`src/rtl/nsa_pkg.sv`:
```
// Shared constants for the nibble-serial adder: state encoding and slice width.
package nsa_pkg;
  localparam int NIBBLE_W = 4;

  localparam logic [1:0] NSA_IDLE = 2'd0;
  localparam logic [1:0] NSA_RUN  = 2'd1;
  localparam logic [1:0] NSA_DONE = 2'd2;
endpackage

```
`src/rtl/add4_slice.sv`:
```
// Combinational 4-bit ripple-carry adder slice, shared across all nibbles of an add.
module add4_slice (
  output logic [3:0] s,
  output logic       cout,
  input  logic [3:0] a,
  input  logic [3:0] b,
  input  logic       cin
);
  logic [4:0] c;

  always_comb begin
    s    = '0;
    c    = '0;
    c[0] = cin;
    for (int i = 0; i < 4; i++) begin
      s[i]   = a[i] ^ b[i] ^ c[i];
      c[i+1] = (a[i] & b[i]) | (c[i] & (a[i] ^ b[i]));
    end
    cout = c[4];
  end
endmodule

```
`src/rtl/nibble_serial_add.sv`:
```
// Multi-cycle WIDTH-bit adder, one nibble per clock through a single add4_slice.
// Optional NSA_SUB_EN adds a 'sub' input that turns the operation into a-b.
module nibble_serial_add
  import nsa_pkg::*;
#(
  parameter int WIDTH = 16
) (
  input  logic             clk,
  input  logic             rst,
  input  logic             start,
  input  logic [WIDTH-1:0] a,
  input  logic [WIDTH-1:0] b,
  input  logic             cin,
`ifdef NSA_SUB_EN
  input  logic             sub,
`endif
  output logic             busy,
  output logic             done,
  output logic [WIDTH-1:0] sum,
  output logic             cout,
  output logic             overflow
);
  localparam int NIB   = WIDTH / NIBBLE_W;
  localparam int CNT_W = (NIB > 1) ? $clog2(NIB) : 1;
  localparam logic [CNT_W-1:0] LAST = CNT_W'(NIB - 1);

  logic [1:0]       state_q, state_d;
  logic [CNT_W-1:0] cnt_q, cnt_d;
  logic [WIDTH-1:0] a_q, a_d, b_q, b_d, sum_q, sum_d;
  logic             carry_q, carry_d, cout_q, cout_d, ovf_q, ovf_d;

  int                    nib_idx;
  logic [NIBBLE_W-1:0]   slice_a, slice_b, slice_s;
  logic                  slice_co;

  assign nib_idx = int'(cnt_q) * NIBBLE_W;
  assign slice_a = a_q[nib_idx +: NIBBLE_W];
  assign slice_b = b_q[nib_idx +: NIBBLE_W];

  add4_slice u_slice (
    .s    (slice_s),
    .cout (slice_co),
    .a    (slice_a),
    .b    (slice_b),
    .cin  (carry_q)
  );

  always_comb begin
    state_d = state_q;
    cnt_d   = cnt_q;
    a_d     = a_q;
    b_d     = b_q;
    sum_d   = sum_q;
    carry_d = carry_q;
    cout_d  = cout_q;
    ovf_d   = ovf_q;
    case (state_q)
      NSA_IDLE, NSA_DONE: begin
        if (start) begin
          a_d     = a;
          cnt_d   = '0;
          state_d = NSA_RUN;
`ifdef NSA_SUB_EN
          b_d     = sub ? ~b : b;
          carry_d = sub | cin;
`else
          b_d     = b;
          carry_d = cin;
`endif
        end else begin
          state_d = NSA_IDLE;
        end
      end
      NSA_RUN: begin
        sum_d[nib_idx +: NIBBLE_W] = slice_s;
        carry_d = slice_co;
        if (cnt_q == LAST) begin
          cout_d  = slice_co;
          // b_q already holds ~b when subtracting, so this covers both ops
          ovf_d   = (a_q[WIDTH-1] == b_q[WIDTH-1]) &&
                    (slice_s[NIBBLE_W-1] != a_q[WIDTH-1]);
          state_d = NSA_DONE;
        end else begin
          cnt_d = cnt_q + CNT_W'(1);
        end
      end
      default: state_d = NSA_IDLE;
    endcase
  end

  always_ff @(posedge clk or posedge rst) begin
    if (rst) begin
      state_q <= NSA_IDLE;
      cnt_q   <= '0;
      a_q     <= '0;
      b_q     <= '0;
      sum_q   <= '0;
      carry_q <= 1'b0;
      cout_q  <= 1'b0;
      ovf_q   <= 1'b0;
    end else begin
      state_q <= state_d;
      cnt_q   <= cnt_d;
      a_q     <= a_d;
      b_q     <= b_d;
      sum_q   <= sum_d;
      carry_q <= carry_d;
      cout_q  <= cout_d;
      ovf_q   <= ovf_d;
    end
  end

  assign busy     = (state_q == NSA_RUN);
  assign done     = (state_q == NSA_DONE);
  assign sum      = sum_q;
  assign cout     = cout_q;
  assign overflow = ovf_q;
endmodule

```
`config.mk`:
```
export PLATFORM = ihp-sg13g2
export DESIGN_NAME = nibble_serial_add
export DESIGN_NICKNAME = d
export VERILOG_FILES = /design/src/rtl/nsa_pkg.sv /design/src/rtl/add4_slice.sv /design/src/rtl/nibble_serial_add.sv
export SDC_FILE = /design/constraint.sdc
export NUM_CORES = 1
export LEC_CHECK = 0
export BUFFER_PORTS_ARGS = -buffer_cell sg13g2_buf_2
export CELL_PAD_IN_SITES_DETAIL_PLACEMENT = 1
export CELL_PAD_IN_SITES_GLOBAL_PLACEMENT = 1
export CORE_MARGIN = 24
export CORE_UTILIZATION = 40
export DETAILED_ROUTE_END_ITERATION = 16
export HOLD_SLACK_MARGIN = 0.02
export PLACE_DENSITY_LB_ADDON = 0.1
export SLEW_MARGIN = 20
export SYNTH_ARGS = -nofsm -noshare
export SYNTH_HDL_FRONTEND = slang
export SYNTH_HIERARCHICAL = 1
export SYNTH_SLANG_ARGS = --single-unit
```
`constraint.sdc`:
```
create_clock -name clk -period 1.95 [get_ports clk]
set_input_delay 0.195 -clock clk [delete_from_list [all_inputs] [get_ports clk]]
set_output_delay 0.195 -clock clk [all_outputs]
set_load 0.02 [all_outputs]
```
`ihp-sg13g2_excerpts/config.mk`:
```
# Some lines of ihp-sg13g2/config.mk
# The design's config.mk overrides what is set with ?=.
export DONT_USE_CELLS += \
sg13g2_lgcp_1 \
sg13g2_sighold \
sg13g2_slgcp_1 \
sg13g2_dfrbp_2
export IO_PLACER_V ?= Metal2
export IO_PLACER_H ?= Metal3
export CORE_MARGIN ?= 17.5
export PLACE_DENSITY ?= 0.65
export MIN_ROUTING_LAYER    ?= Metal2
export MAX_ROUTING_LAYER    ?= Metal5
```
`ihp-sg13g2_excerpts/tech.lef`:
```
# Some lines of ihp-sg13g2/lef/sg13g2_tech.lef
LAYER Metal2
  TYPE ROUTING ;
  DIRECTION VERTICAL ;
  PITCH 0.48 ;
  WIDTH 0.20 ;
END Metal2
LAYER Metal3
  TYPE ROUTING ;
  DIRECTION HORIZONTAL ;
  PITCH 0.42 ;
  WIDTH 0.20 ;
END Metal3
LAYER Metal4
  TYPE ROUTING ;
  DIRECTION VERTICAL ;
  PITCH 0.48 ;
  WIDTH 0.20 ;
END Metal4
LAYER Metal5
  TYPE ROUTING ;
  DIRECTION HORIZONTAL ;
  PITCH 0.42 ;
  WIDTH 0.20 ;
END Metal5
# Some lines of ihp-sg13g2/lef/sg13g2_stdcell.lef
SITE CoreSite
  CLASS CORE ;
  SIZE 0.48 BY 3.78 ;
END CoreSite
```
`ihp-sg13g2_excerpts/setRC.tcl`:
```
# Some lines of ihp-sg13g2/setRC.tcl
# Resistance in kohm and capacitance in pF, per um of wire. Final timing uses extracted values instead.
set_layer_rc -layer Metal2 -resistance 2.53519E-03 -capacitance 1.69121E-04
set_layer_rc -layer Metal3 -resistance 1.54329E-03 -capacitance 1.82832E-04
set_layer_rc -layer Metal4 -resistance 6.31424E-04 -capacitance 1.66454E-04
set_layer_rc -layer Metal5 -resistance 6.84051E-04 -capacitance 8.57431E-05
set_wire_rc -signal -resistance 2.07259E-03 -capacitance 1.73072E-04
set_wire_rc -clock -resistance 2.48603E-03 -capacitance 1.44812E-04
```
`ihp-sg13g2_excerpts/cells.lib`:
```
/* An excerpt, not the whole library; the values are those that the flow read. Cells: for some kinds
   of gate, the type with the most instances after synthesis (run 1). Some cells of the worst setup
   path after layout (run 1) are included. Some of that path's arcs have their delay table, with
   only the index points near the path's slews and loads. Where several tables fit an arc's edges,
   the slowest sets its delay; tables that set no delay on this path are left out. Everything else
   is left out. */
/* ihp-sg13g2/lib/sg13g2_stdcell_typ_1p20V_25C.lib */
library (sg13g2_stdcell_typ_1p20V_25C) {
  delay_model : table_lookup;
  capacitive_load_unit (1,pf);
  leakage_power_unit : "1pW";
  time_unit : "1ns";
  voltage_unit : "1V";
  nom_temperature : 25;
  nom_voltage : 1.2;
  operating_conditions (sg13g2_stdcell_typ_1p20V_25C) {
    process : 1;
    temperature : 25;
    voltage : 1.2;
  }
  lu_table_template (TIMING_DELAY_7x7ds1) {
    variable_1 : input_net_transition;
    variable_2 : total_output_net_capacitance;
  }
  cell (sg13g2_a21oi_2) {
    area : 14.5152;
    pin (Y) {
      direction : "output";
      function : "!((A1*A2)+B1)";
      timing () {
        related_pin : "A1";
        timing_sense : negative_unate;
        timing_type : combinational;
        cell_fall (TIMING_DELAY_7x7ds1) {
          index_1 ("0.0966, 0.174, 0.3294");
          index_2 ("0.001, 0.0468");
          values ( \
            "0.0637239, 0.17566", \
            "0.0806653, 0.212489", \
            "0.103948, 0.270867" \
          );
        }
      }
    }
    pin (A1) {
      direction : "input";
      capacitance : 0.00581304;
    }
    pin (A2) {
      direction : "input";
      capacitance : 0.00608028;
    }
    pin (B1) {
      direction : "input";
      capacitance : 0.00564011;
    }
  }
  cell (sg13g2_dfrbpq_1) {
    area : 48.9888;
    cell_leakage_power : 510.516;
    pin (Q) {
      direction : "output";
      function : "IQ";
      timing () {
        related_pin : "CLK";
        timing_sense : non_unate;
        timing_type : rising_edge;
        cell_rise (TIMING_DELAY_7x7ds1) {
          index_1 ("0.0186, 0.0966, 0.174");
          index_2 ("0.039, 0.0648");
          values ( \
            "0.264872, 0.336742", \
            "0.303134, 0.374646", \
            "0.328671, 0.400172" \
          );
        }
      }
    }
    pin (CLK) {
      direction : "input";
      capacitance : 0.00276968;
    }
    pin (D) {
      direction : "input";
      capacitance : 0.00141962;
    }
    pin (RESET_B) {
      direction : "input";
      capacitance : 0.00508666;
    }
    ff (IQ,IQN) {
      clear : "RESET_B'";
      clocked_on : "CLK";
      next_state : "D";
    }
  }
  cell (sg13g2_mux2_1) {
    area : 18.144;
    cell_leakage_power : 246.339;
    pin (X) {
      direction : "output";
      function : "(!S*A0)+(S*A1)";
    }
    pin (A0) {
      direction : "input";
      capacitance : 0.00278055;
    }
    pin (A1) {
      direction : "input";
      capacitance : 0.00288461;
    }
    pin (S) {
      direction : "input";
      capacitance : 0.00505031;
    }
  }
  cell (sg13g2_mux4_1) {
    area : 38.1024;
    pin (X) {
      direction : "output";
      function : "(A0*(!S0*!S1))+(A1*(S0*!S1))+(A2*(!S0*S1))+(A3*(S0*S1))";
      timing () {
        related_pin : "S0";
        timing_sense : negative_unate;
        timing_type : combinational;
        when : "(A2 * !A3 * S1)";
        cell_fall (TIMING_DELAY_7x7ds1) {
          index_1 ("0.174, 0.3294");
          index_2 ("0.001, 0.0234");
          values ( \
            "0.259685, 0.3404", \
            "0.296848, 0.377372" \
          );
        }
      }
    }
    pin (A0) {
      direction : "input";
      capacitance : 0.0027824;
    }
    pin (A1) {
      direction : "input";
      capacitance : 0.00275974;
    }
    pin (A2) {
      direction : "input";
      capacitance : 0.00278105;
    }
    pin (A3) {
      direction : "input";
      capacitance : 0.00284281;
    }
    pin (S0) {
      direction : "input";
      capacitance : 0.00824878;
    }
    pin (S1) {
      direction : "input";
      capacitance : 0.00501805;
    }
  }
  cell (sg13g2_nand2_1) {
    area : 7.2576;
    cell_leakage_power : 81.2456;
    pin (Y) {
      direction : "output";
      function : "!(A*B)";
      timing () {
        related_pin : "B";
        timing_sense : negative_unate;
        timing_type : combinational;
        cell_fall (TIMING_DELAY_7x7ds1) {
          index_1 ("0.0186, 0.0966");
          index_2 ("0.001, 0.0234");
          values ( \
            "0.0350609, 0.128175", \
            "0.0596944, 0.16506" \
          );
        }
      }
    }
    pin (A) {
      direction : "input";
      capacitance : 0.00288593;
    }
    pin (B) {
      direction : "input";
      capacitance : 0.00297812;
    }
  }
  cell (sg13g2_o21ai_1) {
    area : 9.072;
    cell_leakage_power : 126.64;
    pin (Y) {
      direction : "output";
      function : "!((A1+A2)*B1)";
      timing () {
        related_pin : "A2";
        timing_sense : negative_unate;
        timing_type : combinational;
        cell_rise (TIMING_DELAY_7x7ds1) {
          index_1 ("0.0186, 0.0966, 0.174");
          index_2 ("0.001, 0.0234, 0.039");
          values ( \
            "0.0584838, 0.216364, 0.323736", \
            "0.0878974, 0.251992, 0.359716", \
            "0.108542, 0.286795, 0.394957" \
          );
        }
      }
    }
    pin (A1) {
      direction : "input";
      capacitance : 0.00337155;
    }
    pin (A2) {
      direction : "input";
      capacitance : 0.0033406;
    }
    pin (B1) {
      direction : "input";
      capacitance : 0.00320963;
    }
  }
  cell (sg13g2_xnor2_1) {
    area : 14.5152;
    cell_leakage_power : 194.767;
    pin (Y) {
      direction : "output";
      function : "!(A^B)";
    }
    pin (A) {
      direction : "input";
      capacitance : 0.00562179;
    }
    pin (B) {
      direction : "input";
      capacitance : 0.00508831;
    }
  }
}
```
======== Word-level counts from Yosys, hierarchy flattened ========
Cells that the tools add are included.
word-level totals
  register bits after elaboration ......... 55
  bits in latches ......................... 0
  RAM bits ................................ 0
  bits in read-only memories .............. 0
  bits of input ports ..................... 36
  output and inout bits ................... 20
  word-level logic and storage cells ...... 59
  memories kept ........................... 0
operators by class
  add/subtract/negate cells ............... 2
  $mul .................................... 0
  div/mod/pow operators ................... 0
  order comparisons ....................... 0
  eq/ne operators ......................... 8
  shift operators ......................... 4
  muxes and demuxes ....................... 9
  bitwise logic cells ..................... 20
  reductions and logical operators ........ 8
operator list
  cell                                                   count
  negator 4 -> 33 bit                                    1
  variable shift 4 x 33 -> 16 bit, first input constant  1
  indexed part select 4 x 33 -> 16 bit                   1
  indexed part select 16 x 5 -> 4 bit                    2
  bitwise mux 16 bit                                     1
  AND 1 bit                                              8
  one-hot mux 2 bit (2 select lines)                     2
  XOR 1 bit                                              8
  2-to-1 mux 2 bit                                       3
  AND reduction 2 bit                                    3
  equality test 2 bit, second input constant             2
  != test 2 bit, second input constant                   2
  bitwise OR 1 bit                                       4
  AND reduction 3 bit                                    1
  adder 2 x 1 -> 2 bit, second input constant            1
  equality test 2 x 1 -> 1 bit, second input constant    1
  logical NOT 2 bit                                      1
  2-to-1 mux 1 bit                                       2
  != test 2 x 1 -> 1 bit, second input constant          1
  one-hot mux 1 bit (2 select lines)                     1
  nonzero test 2 bit                                     1
  OR reduction 2 bit                                     1
  equality test 1 bit                                    1
  logical AND 1 bit                                      1
  != test 1 bit                                          1

======== Depth between registers and ports, before layout ========
Gate-level depths: netlist (run 1).
  word-level depth ........................ 11
  depth in mapped cells ................... 10
  depth with buffers taken out ............ 9

======== Cells and area by module ========
Netlist (run 1), hierarchy kept.
modules (own cells, without submodules)
  module             instances  cells an instance  area each (sq um)  seq. area each (sq um)
  nibble_serial_add  1          140                4,265.7            2,694.4
  add4_slice         1          22                 239.5              0.0

======== Worst setup path after synthesis (run 1) ========
OpenSTA, ideal clock, no wires.
  kind .................................... flip-flop to flip-flop
  from .................................... reg cnt_q[0]
  to ...................................... reg ovf_q, in the netlist overflow
  library setup time ...................... 122 ps
  arrival time ............................ 1,523 ps
  required time ........................... 1,828 ps
  setup slack ............................. 305 ps
  cell stages (with the launch flop) ...... 11
  path buffers ............................ 1
  clock period less this slack ............ 1,645 ps
  cells stage by stage .................... dfrbpq_1 > buf_2 > mux4_1 > o21ai_1 > a21oi_2 > o21ai_1 > nand2_1 > xnor2_1 > nand3b_1 > o21ai_1 > mux2_1
between the ends
  longest elaborated chain between the ends .. 11
  elaborated cells between the ends (all ways) .. 20
  classes of those cells .................. 2 x eq/ne; 2 x shift; 14 x bitwise; 2 x reduce/logical
ends and longest elaborated chain
  what                                   line                      source
  from (decl)                            nibble_serial_add.sv:28   logic [CNT_W-1:0] cnt_q, cnt_d;
  from (signal assigned)                 nibble_serial_add.sv:103  cnt_q <= cnt_d;
  indexed part select 16 x 5 -> 4 bit *  nibble_serial_add.sv:38   assign slice_b = b_q[nib_idx +: NIBBLE_W];
  named net slice_b[0]                   nibble_serial_add.sv:33   logic [NIBBLE_W-1:0] slice_a, slice_b, slice_s;
  XOR 1 bit                              add4_slice.sv:17          c[i+1] = (a[i] & b[i]) | (c[i] & (a[i] ^ b[i]));
  AND 1 bit                              add4_slice.sv:17
  bitwise OR 1 bit *                     add4_slice.sv:17
  AND 1 bit *                            add4_slice.sv:17
  bitwise OR 1 bit *                     add4_slice.sv:17
  AND 1 bit *                            add4_slice.sv:17
  bitwise OR 1 bit *                     add4_slice.sv:17
  XOR 1 bit *                            add4_slice.sv:16          s[i] = a[i] ^ b[i] ^ c[i];
  named net slice_s[3]                   nibble_serial_add.sv:33
  != test 1 bit *                        nibble_serial_add.sv:81   (slice_s[NIBBLE_W-1] != a_q[WIDTH-1]);
  logical AND 1 bit *                    nibble_serial_add.sv:80   ovf_d = (a_q[WIDTH-1] == b_q[WIDTH-1]) &&
  to (signal assigned)                   nibble_serial_add.sv:109  ovf_q <= ovf_d;
  to (decl)                              nibble_serial_add.sv:30   logic carry_q, carry_d, cout_q, cout_d, ovf_q, ovf_d;
The timed path passes the listed nets; every way through them passes the cells marked *.
A chain may end at the register's enable or synchronous reset.

======== Final worst setup path (run 1) ========
Ends and elaborated chain as after synthesis.

======== The excerpt's cells in the synthesized netlist (run 1) ========
cells by type
  cell              count  total area (sq um)
  dfrbpq_1          55     2,694.4
  mux2_1            53     961.6
  mux4_1            8      304.8
  xnor2_1           8      116.1
  o21ai_1           6      54.4
  nand2_1           6      43.5
  a21oi_2           1      14.5
  other types (18)  25     315.7
  all cells         162    4,505.1

======== Worst setup path after layout (run 1), arc by arc ========
Loads are pin plus wire capacitance. Wire resistance can move a delay away from a plain table lookup.
start of the path
  kind .................................... flip-flop to flip-flop
  launch clock arrival .................... 0.2270 ns
arcs
  cell      arc     edges       input wire delay (ns)  input slew (ns)  fanout  output load (pF)  arc delay (ns)  output arrival (ns)
  dfrbpq_1  CLK->Q  rise->rise  0.0000                 0.0445           6       0.0504            0.3091          0.5361
  mux4_1    S0->X   rise->fall  0.0003                 0.2087           4       0.0186            0.3311          0.8675
  o21ai_1   A1->Y   fall->rise  0.0002                 0.0903           2       0.0108            0.1629          1.0306
  a21oi_2   A1->Y   rise->fall  0.0000                 0.1414           5       0.0255            0.1394          1.1700
  o21ai_1   A2->Y   fall->rise  0.0003                 0.1065           1       0.0039            0.1121          1.2825
  nand2_1   B->Y    rise->fall  0.0000                 0.0858           1       0.0062            0.0802          1.3626
  xnor2_1   B->Y    fall->rise  0.0001                 0.0517           6       0.0248            0.2036          1.5663
  nand2b_1  B->Y    rise->fall  0.0004                 0.2267           1       0.0039            0.0992          1.6659
  o21ai_1   A2->Y   fall->rise  0.0000                 0.0596           1       0.0034            0.0910          1.7569
  mux2_1    A1->X   rise->rise  0.0000                 0.0744           1       0.0022            0.1016          1.8585
at the end point
  arrival time ............................ 1.8585 ns
  required time ........................... 2.0693 ns
  setup slack ............................. 0.2108 ns

==> flow_metrics.tcl, run 1 <==
set metrics [dict create \
    status "complete, no violations" \
    finalCriticalPeriod_ns 1.739 \
    drt_pass1_iterations 4 \
    synth_top_flop_cell "dfrbpq_1" \
    drv_slew 0 \
    hold_end "a_q[15]" \
    worstRegToRegCells 9 \
    endpoint_kind "flop" \
    grt_pass1_vias 1659 \
    grt_pass1_wl_mm 12.41 \
    synth_most_common_cell "dfrbpq_1" \
    grt_max_degree 9 \
    dp_hpwl_mm 6.522 \
    synth_cells 162 \
    setup_viol 0 \
    grt_setup_unrepaired "false" \
    max_cap_viol_count 0 \
    start_util 0.4161 \
    num_rows 27 \
    cp.arrival_ns 1.86 \
    portBuffers 55 \
    synth_seq_area_share 0.5981 \
    routed_wl_mm 8.123 \
    diodes 0 \
    pin_count 56 \
    drive_gt1_frac 0.3064 \
    yosysTopAreaCell "dfrbpq_1" \
    postSynthAreaPerCell_um2 27.81 \
    critPathSlowestCell "mux4_1" \
    clk_pin_slew_ns 0.05 \
    synth_nets 198 \
    synth_warnings 4 \
    tightestPinTransition_ns 0.3600 \
    numCtsBuffers 9 \
    clock_sinks 55 \
    worstPathRequired_ns 2.07 \
    vias 1443 \
    crit_top_cell "o21ai_1" \
    tns_ns 0 \
    place.gp.congestion 0.5053 \
    hp-start "a[15]" \
    cp-start-kind "flop" \
    slew_headroom 0.8564 \
    route.detailed.drc 0 \
    vias_per_cell 6.140 \
    dieHeight_um 154.1 \
    taps 0 \
    cts_buffer_depth 2 \
    globalRoute.totalOverflow 0 \
    r2r_slack_ns 0.21 \
    critPathMaxStageDelay_ns 0.33 \
    drv_fanout 0 \
    timing.rr.start "cnt_q[0]" \
    min_path_cells 2 \
    wl_per_cell_um 34.57 \
    cts-root-buf "buf_4" \
    antenna_found_initial 0 \
    hold_path_class "input port to flop" \
    die_w_um 154.1 \
    path_class "flop to flop" \
    area_growth_pct 13.73 \
    final_antenna_net_count 0 \
    dieArea_um2 23750 \
    cts_tree "built" \
    worstSkewPairLatency_ns 0.23 \
    finalNetCount 272 \
    fin_crit_sh 0.8919 \
    hold_buffers 0 \
    synth_top_area_share 0.5981 \
    synth_cell_types 25 \
    cts_setup_buffers 0 \
    cp_max_fo 6 \
    finalClockSkew_ns 0.005776 \
    syn-cell-area_um2 4505 \
    ys_top_cells_by_area "dfrbpq_1 (60%), mux2_1 (21%), mux4_1 (6.8%)" \
    htreeDepth 3 \
    core_um2 10830 \
    cts_resized 0 \
    fmax_ghz 0.5750 \
    path_cells "mux4_1 > o21ai_1 > a21oi_2 > o21ai_1 > nand2_1 > xnor2_1 > nand2b_1 > o21ai_1 > mux2_1" \
    r2r_end "overflow" \
    finalHoldViolations 0 \
    synth-seq-cells 55 \
    yosys-top-cells-count "dfrbpq_1 (55), mux2_1 (53), mux4_1 (8), xnor2_1 (8)" \
    grt_usage 0.04871 \
    drtIter0Drc 49 \
    fillers 668 \
]
[cell usage in the layout, fill, tap and decap left out, drive strengths merged]
master and instances:
xnor2 8, nand3 1, mux2 53, inv 4, a21o 1, nand2 6
a22oi 1, o21ai 6, nor2 2, nand3b 1, nand2b 2, or2 1
nor2b 2, mux4 8, dfrbpq 55, a21oi 3, nor3 2, buf 79
[flip-flops by register name, indices dropped and copies added (netlist names)]
register	cells
a_q	16
b_q	16
sum	16
cnt_q	2
state_q	2
carry_q	1
cout	1
overflow	1
[stage by stage]
step	std cells	setup slack (ns)	hold slack, ns	cell area [um2]	util
final	235	0.2108	0.1484	5124	0.4733
after global routing	235	0.03130	0.1184	5124	0.4733
after CTS	235	0.2080	0.1355	5124	0.4733
after detailed placement	225	0.2209	0.3104	4988	0.4607
after global placement	225	0.2891	0.3083	4988	0.4607
after floorplan	162	0.3046	0.2985	4505	-
[metal layers]
layer	vias up	global-route usage	wire (um)
Metal1	780	-	-
Metal3	4	0.07948	3799
Metal4	0	0	52
Metal2	659	0.1198	4272
Metal5	-	0	0
[logic make-up (layout without fill, tap and decap cells)]
kind of cell | after synthesis | in the layout | synth area share
buffers and inverters | 10 | 83 | 0.03343
multiplexers | 61 | 61 | 0.2811
flip-flops | 55 | 55 | 0.5981
XOR/XNOR | 8 | 8 | 0.02578
AND/OR/NAND/NOR | 17 | 17 | 0.03705
AO/OA/AOI/OAI | 11 | 11 | 0.02456
[critical path, delay by kind of cell, from the launching register on]
| kind | cells | cell delay [ns] |
|---|---|---|
| compound gates | 4 | 0.50 |
| xor+xnor | 1 | 0.20 |
| flops | 1 | 0.31 |
| mux | 2 | 0.43 |
| simple gates | 2 | 0.18 |
[worst max path at each step]
stage / slack, ns / startpoint / to / depth (start not counted)
after CTS: 0.21 / cnt_q[0] / overflow / 9
after detailed placement: 0.22 / cnt_q[0] / overflow / 9
after global routing: 0.03 / cnt_q[0] / overflow / 9
after global placement: 0.29 / cnt_q[0] / overflow / 9
after floorplan: 0.30 / cnt_q[0] / overflow / 10
final: 0.21 / cnt_q[0] / overflow / 9
[cell type report]
| type | instances | area (um2) | share of cell area |
|---|---|---|---|
| Clock buffer | 9 | 130.6 | 0.02550 |
| Clock inverter | 1 | 5.443 | 0.001062 |
| Inverter | 3 | 23.59 | 0.004603 |
| Multi-Input combinational cell | 97 | 1660 | 0.3240 |
| Sequential cell | 55 | 2694 | 0.5258 |
| Timing Repair Buffer | 70 | 609.6 | 0.1190 |
Power of run 1 is left out: the tool's default activity adds up to more than one toggle a clock period on the data nets, which glitch-free logic cannot reach.
==> run 2: changes to the inputs <==
- ABC_CLOCK_PERIOD_IN_PS: not set -> 1950
- BUFFER_PORTS_ARGS: -buffer_cell sg13g2_buf_2 -> not set
- DONT_BUFFER_PORTS: not set -> 1
- SYNTH_HIERARCHICAL: 1 -> not set
==> run 2 against run 1 <==
  * Via count fell by 0.83%
  * Register-to-register slack improved by 0.02 ns
  * Worst hold slack got worse by 0.070 ns
  * Final area fell by 8.0%
  * Non-clock buffer count fell by 54
  * Largest cell class unchanged
  * Critical path type unchanged
  * Utilization fell by 4.0 points
  * Sequential share of layout area rose by 4.6 points
  * Count of clock-buffer cells in the layout did not move
  * First-iteration DRC count fell by 12%
  * Synthesized cell count rose by 9.3%
  * Critical path depth fell by 2
  * Global-route usage fell by 0.15 points
==> flow_metrics.tcl, run 2 <==
set metrics [dict create \
    status "complete, no violations" \
    setup_viol 0 \
    syn-cell-area_um2 4580 \
    final_cell_mix "dfrbpq_1 (55), mux2_1 (48), buf_1 (11)" \
    grt_pass1_vias 1607 \
    dieArea_um2 24030 \
    dieHeight_um 155 \
    cts_resized 0 \
    path_class "flop to flop" \
    grt_pass1_wl_mm 12.00 \
    antenna_found_initial 0 \
    tns_ns 0 \
    postSynthAreaPerCell_um2 25.87 \
    wl_per_cell_um 41.23 \
    numCtsBuffers 9 \
    hold_path_class "input port to flop" \
    vias_per_cell 7.301 \
    synth_seq_area_share 0.5884 \
    finalHoldViolations 0 \
    tightestPinTransition_ns 0.4471 \
    drtIter0Drc 43 \
    synth_nets 213 \
    drive_gt1_frac 0.08163 \
    fmax_ghz 0.5802 \
    clk_pin_slew_ns 0.05 \
    route.detailed.drc 0 \
    core_um2 10880 \
    cp.arrival_ns 1.84 \
    drv_fanout 0 \
    fin_crit_sh 0.8839 \
    r2r_slack_ns 0.23 \
    synth-seq-cells 55 \
    htreeDepth 3 \
    cts_setup_buffers 0 \
    routed_wl_mm 8.081 \
    num_rows 27 \
    finalCriticalPeriod_ns 1.724 \
    place.gp.congestion 0.5246 \
    cts-root-buf "buf_4" \
    endpoint_kind "flop" \
    synth_most_common_cell "dfrbpq_1" \
    ys_top_cells_by_area "dfrbpq_1 (59%), mux2_1 (19%), mux4_1 (6.7%)" \
    fillers 673 \
    cts_tree "built" \
    drv_slew 0 \
    area_growth_pct 2.892 \
    grt_max_degree 9 \
    final_common_cell "dfrbpq_1" \
    synth_top_flop_cell "dfrbpq_1" \
    drt_pass1_iterations 4 \
    synth_top_area_share 0.5884 \
    globalRoute.totalOverflow 0 \
    pin_count 56 \
    worstPathRequired_ns 2.07 \
    start_util 0.4211 \
    diodes 0 \
    synth_cells 177 \
    worstSkewPairLatency_ns 0.24 \
    taps 0 \
    synth_warnings 1 \
    cp_max_fo 7 \
    final_antenna_net_count 0 \
    grt_setup_unrepaired "false" \
    portBuffers 0 \
    slew_headroom 0.8217 \
    yosysTopAreaCell "dfrbpq_1" \
    clock_sinks 55 \
    die_w_um 155 \
    max_cap_viol_count 0 \
    finalClockSkew_ns 0.01000 \
    vias 1431 \
    cts_buffer_depth 2 \
    hp-start "a[12]" \
    yosys-top-cells-count "dfrbpq_1 (55), mux2_1 (48), mux4_1 (8), xnor2_1 (7)" \
    timing.rr.start "cnt_q[0]" \
    finalNetCount 233 \
    dp_hpwl_mm 6.536 \
    hold_buffers 0 \
    grt_usage 0.04722 \
    cp-start-kind "flop" \
    synth_cell_types 26 \
    startpoint "cnt_q[0]" \
]
## run 2: logic make-up after synthesis
family / count (synthesis) / synth area share
muxes: 56 / 0.2567
DFF: 55 / 0.5884
buffers and inverters: 11 / 0.03407
and+or+nand+nor: 34 / 0.06498
AOI/OAI and AO/OA: 13 / 0.03050
xor gates and xnor gates: 8 / 0.02536
## run 2: area by class of cell
| cell class | instances | area (um2) | area share |
|---|---|---|---|
| Sequential cell | 55 | 2694 | 0.5718 |
| Multi-Input combinational cell | 111 | 1729 | 0.3670 |
| Clock buffer | 9 | 130.6 | 0.02772 |
| Timing Repair Buffer | 16 | 130.6 | 0.02772 |
| Inverter | 4 | 21.77 | 0.004621 |
| Clock inverter | 1 | 5.443 | 0.001155 |
## run 2: worst max-delay path: stages, from the launching register on
cell and delay (ns):
dfrbpq_1 0.34, buf_4 0.22, mux4_1 0.32, xnor2_1 0.16, nor2_1 0.08, a221oi_1 0.21, and2_2 0.18, mux2_1 0.09
## run 2: path summary, 6_finish.rpt
| kind | end | cells past startpoint |
|---|---|---|
| max reg2reg | sum[7] | 7 |
| max | sum[7] | 7 |
| min reg2reg | b_q[0] | 1 |
| max in group asynchronous | sum[12] | 4 |
| min in group asynchronous | b_q[4] | 1 |
| min | a_q[12] | 1 |
## run 2: metrics by stage
| stage | util | area [um2] | cells | hold slack (ns) | worst slack, ns |
|---|---|---|---|---|---|
| 3_3_place_gp | 0.4208 | 4576 | 186 | 0.3128 | 0.3564 |
| 6_report | 0.4333 | 4712 | 196 | 0.07806 | 0.2264 |
| 3_5_place_dp | 0.4208 | 4576 | 186 | 0.3093 | 0.2498 |
| 2_1_floorplan | - | 4580 | 177 | 0.2986 | 0.5835 |
| 4_1_cts | 0.4333 | 4712 | 196 | 0.06522 | 0.2281 |
| 5_1_grt | 0.4333 | 4712 | 196 | 0.04752 | 0.09598 |
## run 2: layer usage
layer   vias to the layer above  global-route usage  wire length [um]
Metal2                      683              0.1061              3903
Metal5                        -                   0                 0
Metal4                        0                   0               113
Metal1                      731                   -                 -
Metal3                       17             0.08473              4064
Power of run 2 is left out for the same reason.
==> run 3: changes to the inputs <==
- PLACE_DENSITY: not set -> 0.61
- PLACE_DENSITY_LB_ADDON: 0.1 -> not set
==> run 3 against run 2 <==
  * Sequential share of layout area decreased by 0.13 points
  * Critical path depth unchanged
  * Global-route usage about the same
  * Final cell count rose by 1.0%
==> flow_metrics.tcl, run 3 (synthesized netlist as in run 2, its figures left out) <==
set metrics [dict create \
    status "complete, no violations" \
    core_um2 10880 \
    taps 0 \
    clock_sinks 55 \
    place.gp.congestion 0.5207 \
    max_cap_viol_count 0 \
    startpoint "cnt_q[0]" \
    grt_usage 0.04763 \
    vias_per_cell 6.975 \
    cts_buffer_depth 2 \
    dp_hpwl_mm 6.613 \
    drt_pass1_iterations 4 \
    final_antenna_net_count 0 \
    clk_pin_slew_ns 0.05 \
    fin_crit_sh 0.8711 \
    globalRoute.totalOverflow 0 \
    path_class "flop to flop" \
    vias 1381 \
    start_util 0.4211 \
    min_path_cells 1 \
    final_cell_mix "dfrbpq_1 (55), mux2_1 (48), buf_1 (15)" \
    num_rows 27 \
    numCtsBuffers 9 \
    grt_setup_unrepaired "false" \
    worstPathRequired_ns 2.06 \
    slew_headroom 0.8438 \
    drtIter0Drc 58 \
    route.detailed.drc 0 \
    timing.rr.start "cnt_q[0]" \
    drv_slew 0 \
    area_growth_pct 3.130 \
    routed_wl_mm 8.020 \
    hold_path_class "input port to flop" \
    dieArea_um2 24030 \
    cts_tree "built" \
    grt_max_degree 9 \
    cts-root-buf "buf_4" \
    drive_gt1_frac 0.07071 \
    portBuffers 0 \
    fmax_ghz 0.5887 \
    pin_count 56 \
    dieHeight_um 155 \
    worstSkewPairLatency_ns 0.23 \
    cp-start-kind "flop" \
    cts_resized 0 \
    grt_pass1_wl_mm 12.15 \
    finalHoldViolations 0 \
    finalClockSkew_ns 0.006736 \
    hold_buffers 0 \
    wl_per_cell_um 40.51 \
    cp_max_fo 8 \
    tns_ns 0 \
    hp-start "a[15]" \
    diodes 0 \
    cp.arrival_ns 1.81 \
    finalCriticalPeriod_ns 1.699 \
    tightestPinTransition_ns 0.3917 \
    endpoint_kind "flop" \
    grt_pass1_vias 1628 \
    final_common_cell "dfrbpq_1" \
    finalNetCount 235 \
    worstRegToRegCells 7 \
    setup_viol 0 \
    antenna_found_initial 0 \
    drv_fanout 0 \
    die_w_um 155 \
    cts_setup_buffers 0 \
    htreeDepth 3 \
]
## run 3: changes by cell type in the layout (fill, tap and decap cells not counted), sizes merged
cell	change
buf	+2
## run 3: critical path: stages (launching register included)
cell	delay [ns]
dfrbpq_1	0.31
buf_4	0.22
mux4_1	0.32
xnor2_1	0.16
nor2_1	0.08
a221oi_1	0.22
and2_2	0.18
mux2_1	0.10
## run 3: per-layer routing
metal   wire, um  track usage  vias up
Metal1         -            -      736
Metal2      4344       0.1175      641
Metal3      3658      0.07740        4
Metal4        17            0        0
Metal5         0            0        -
## run 3: final timing paths
check,endpoint,slack (ns)
max,sum[15],0.25
min,a_q[15],0.09
max in group asynchronous,a_q[13],1.18
min in group asynchronous,overflow,0.26
min reg2reg,a_q[14],0.32
max reg2reg,sum[15],0.25
## run 3: cell type report
type | count | area, um2
clock buffers | 9 | 130.6
inverters | 4 | 21.77
clock inverters | 1 | 5.443
fillers | 675 | 6153
repair buffers | 18 | 141.5
multi-input cells | 111 | 1729
flip-flops and latches | 55 | 2694
## run 3: through the flow
step | instances | utilization | instance area, um2 | setup slack, ns | hold WS [ns]
final | 198 | 0.4343 | 4723 | 0.2514 | 0.08713
after global routing | 198 | 0.4343 | 4723 | 0.1200 | 0.05886
after CTS | 198 | 0.4343 | 4723 | 0.2499 | 0.07498
after detailed placement | 188 | 0.4218 | 4587 | 0.2669 | 0.3122
after global placement | 188 | 0.4218 | 4587 | 0.3420 | 0.3103
after floorplan | 177 | - | 4580 | 0.5835 | 0.2986
Power of run 3 is left out for the same reason.
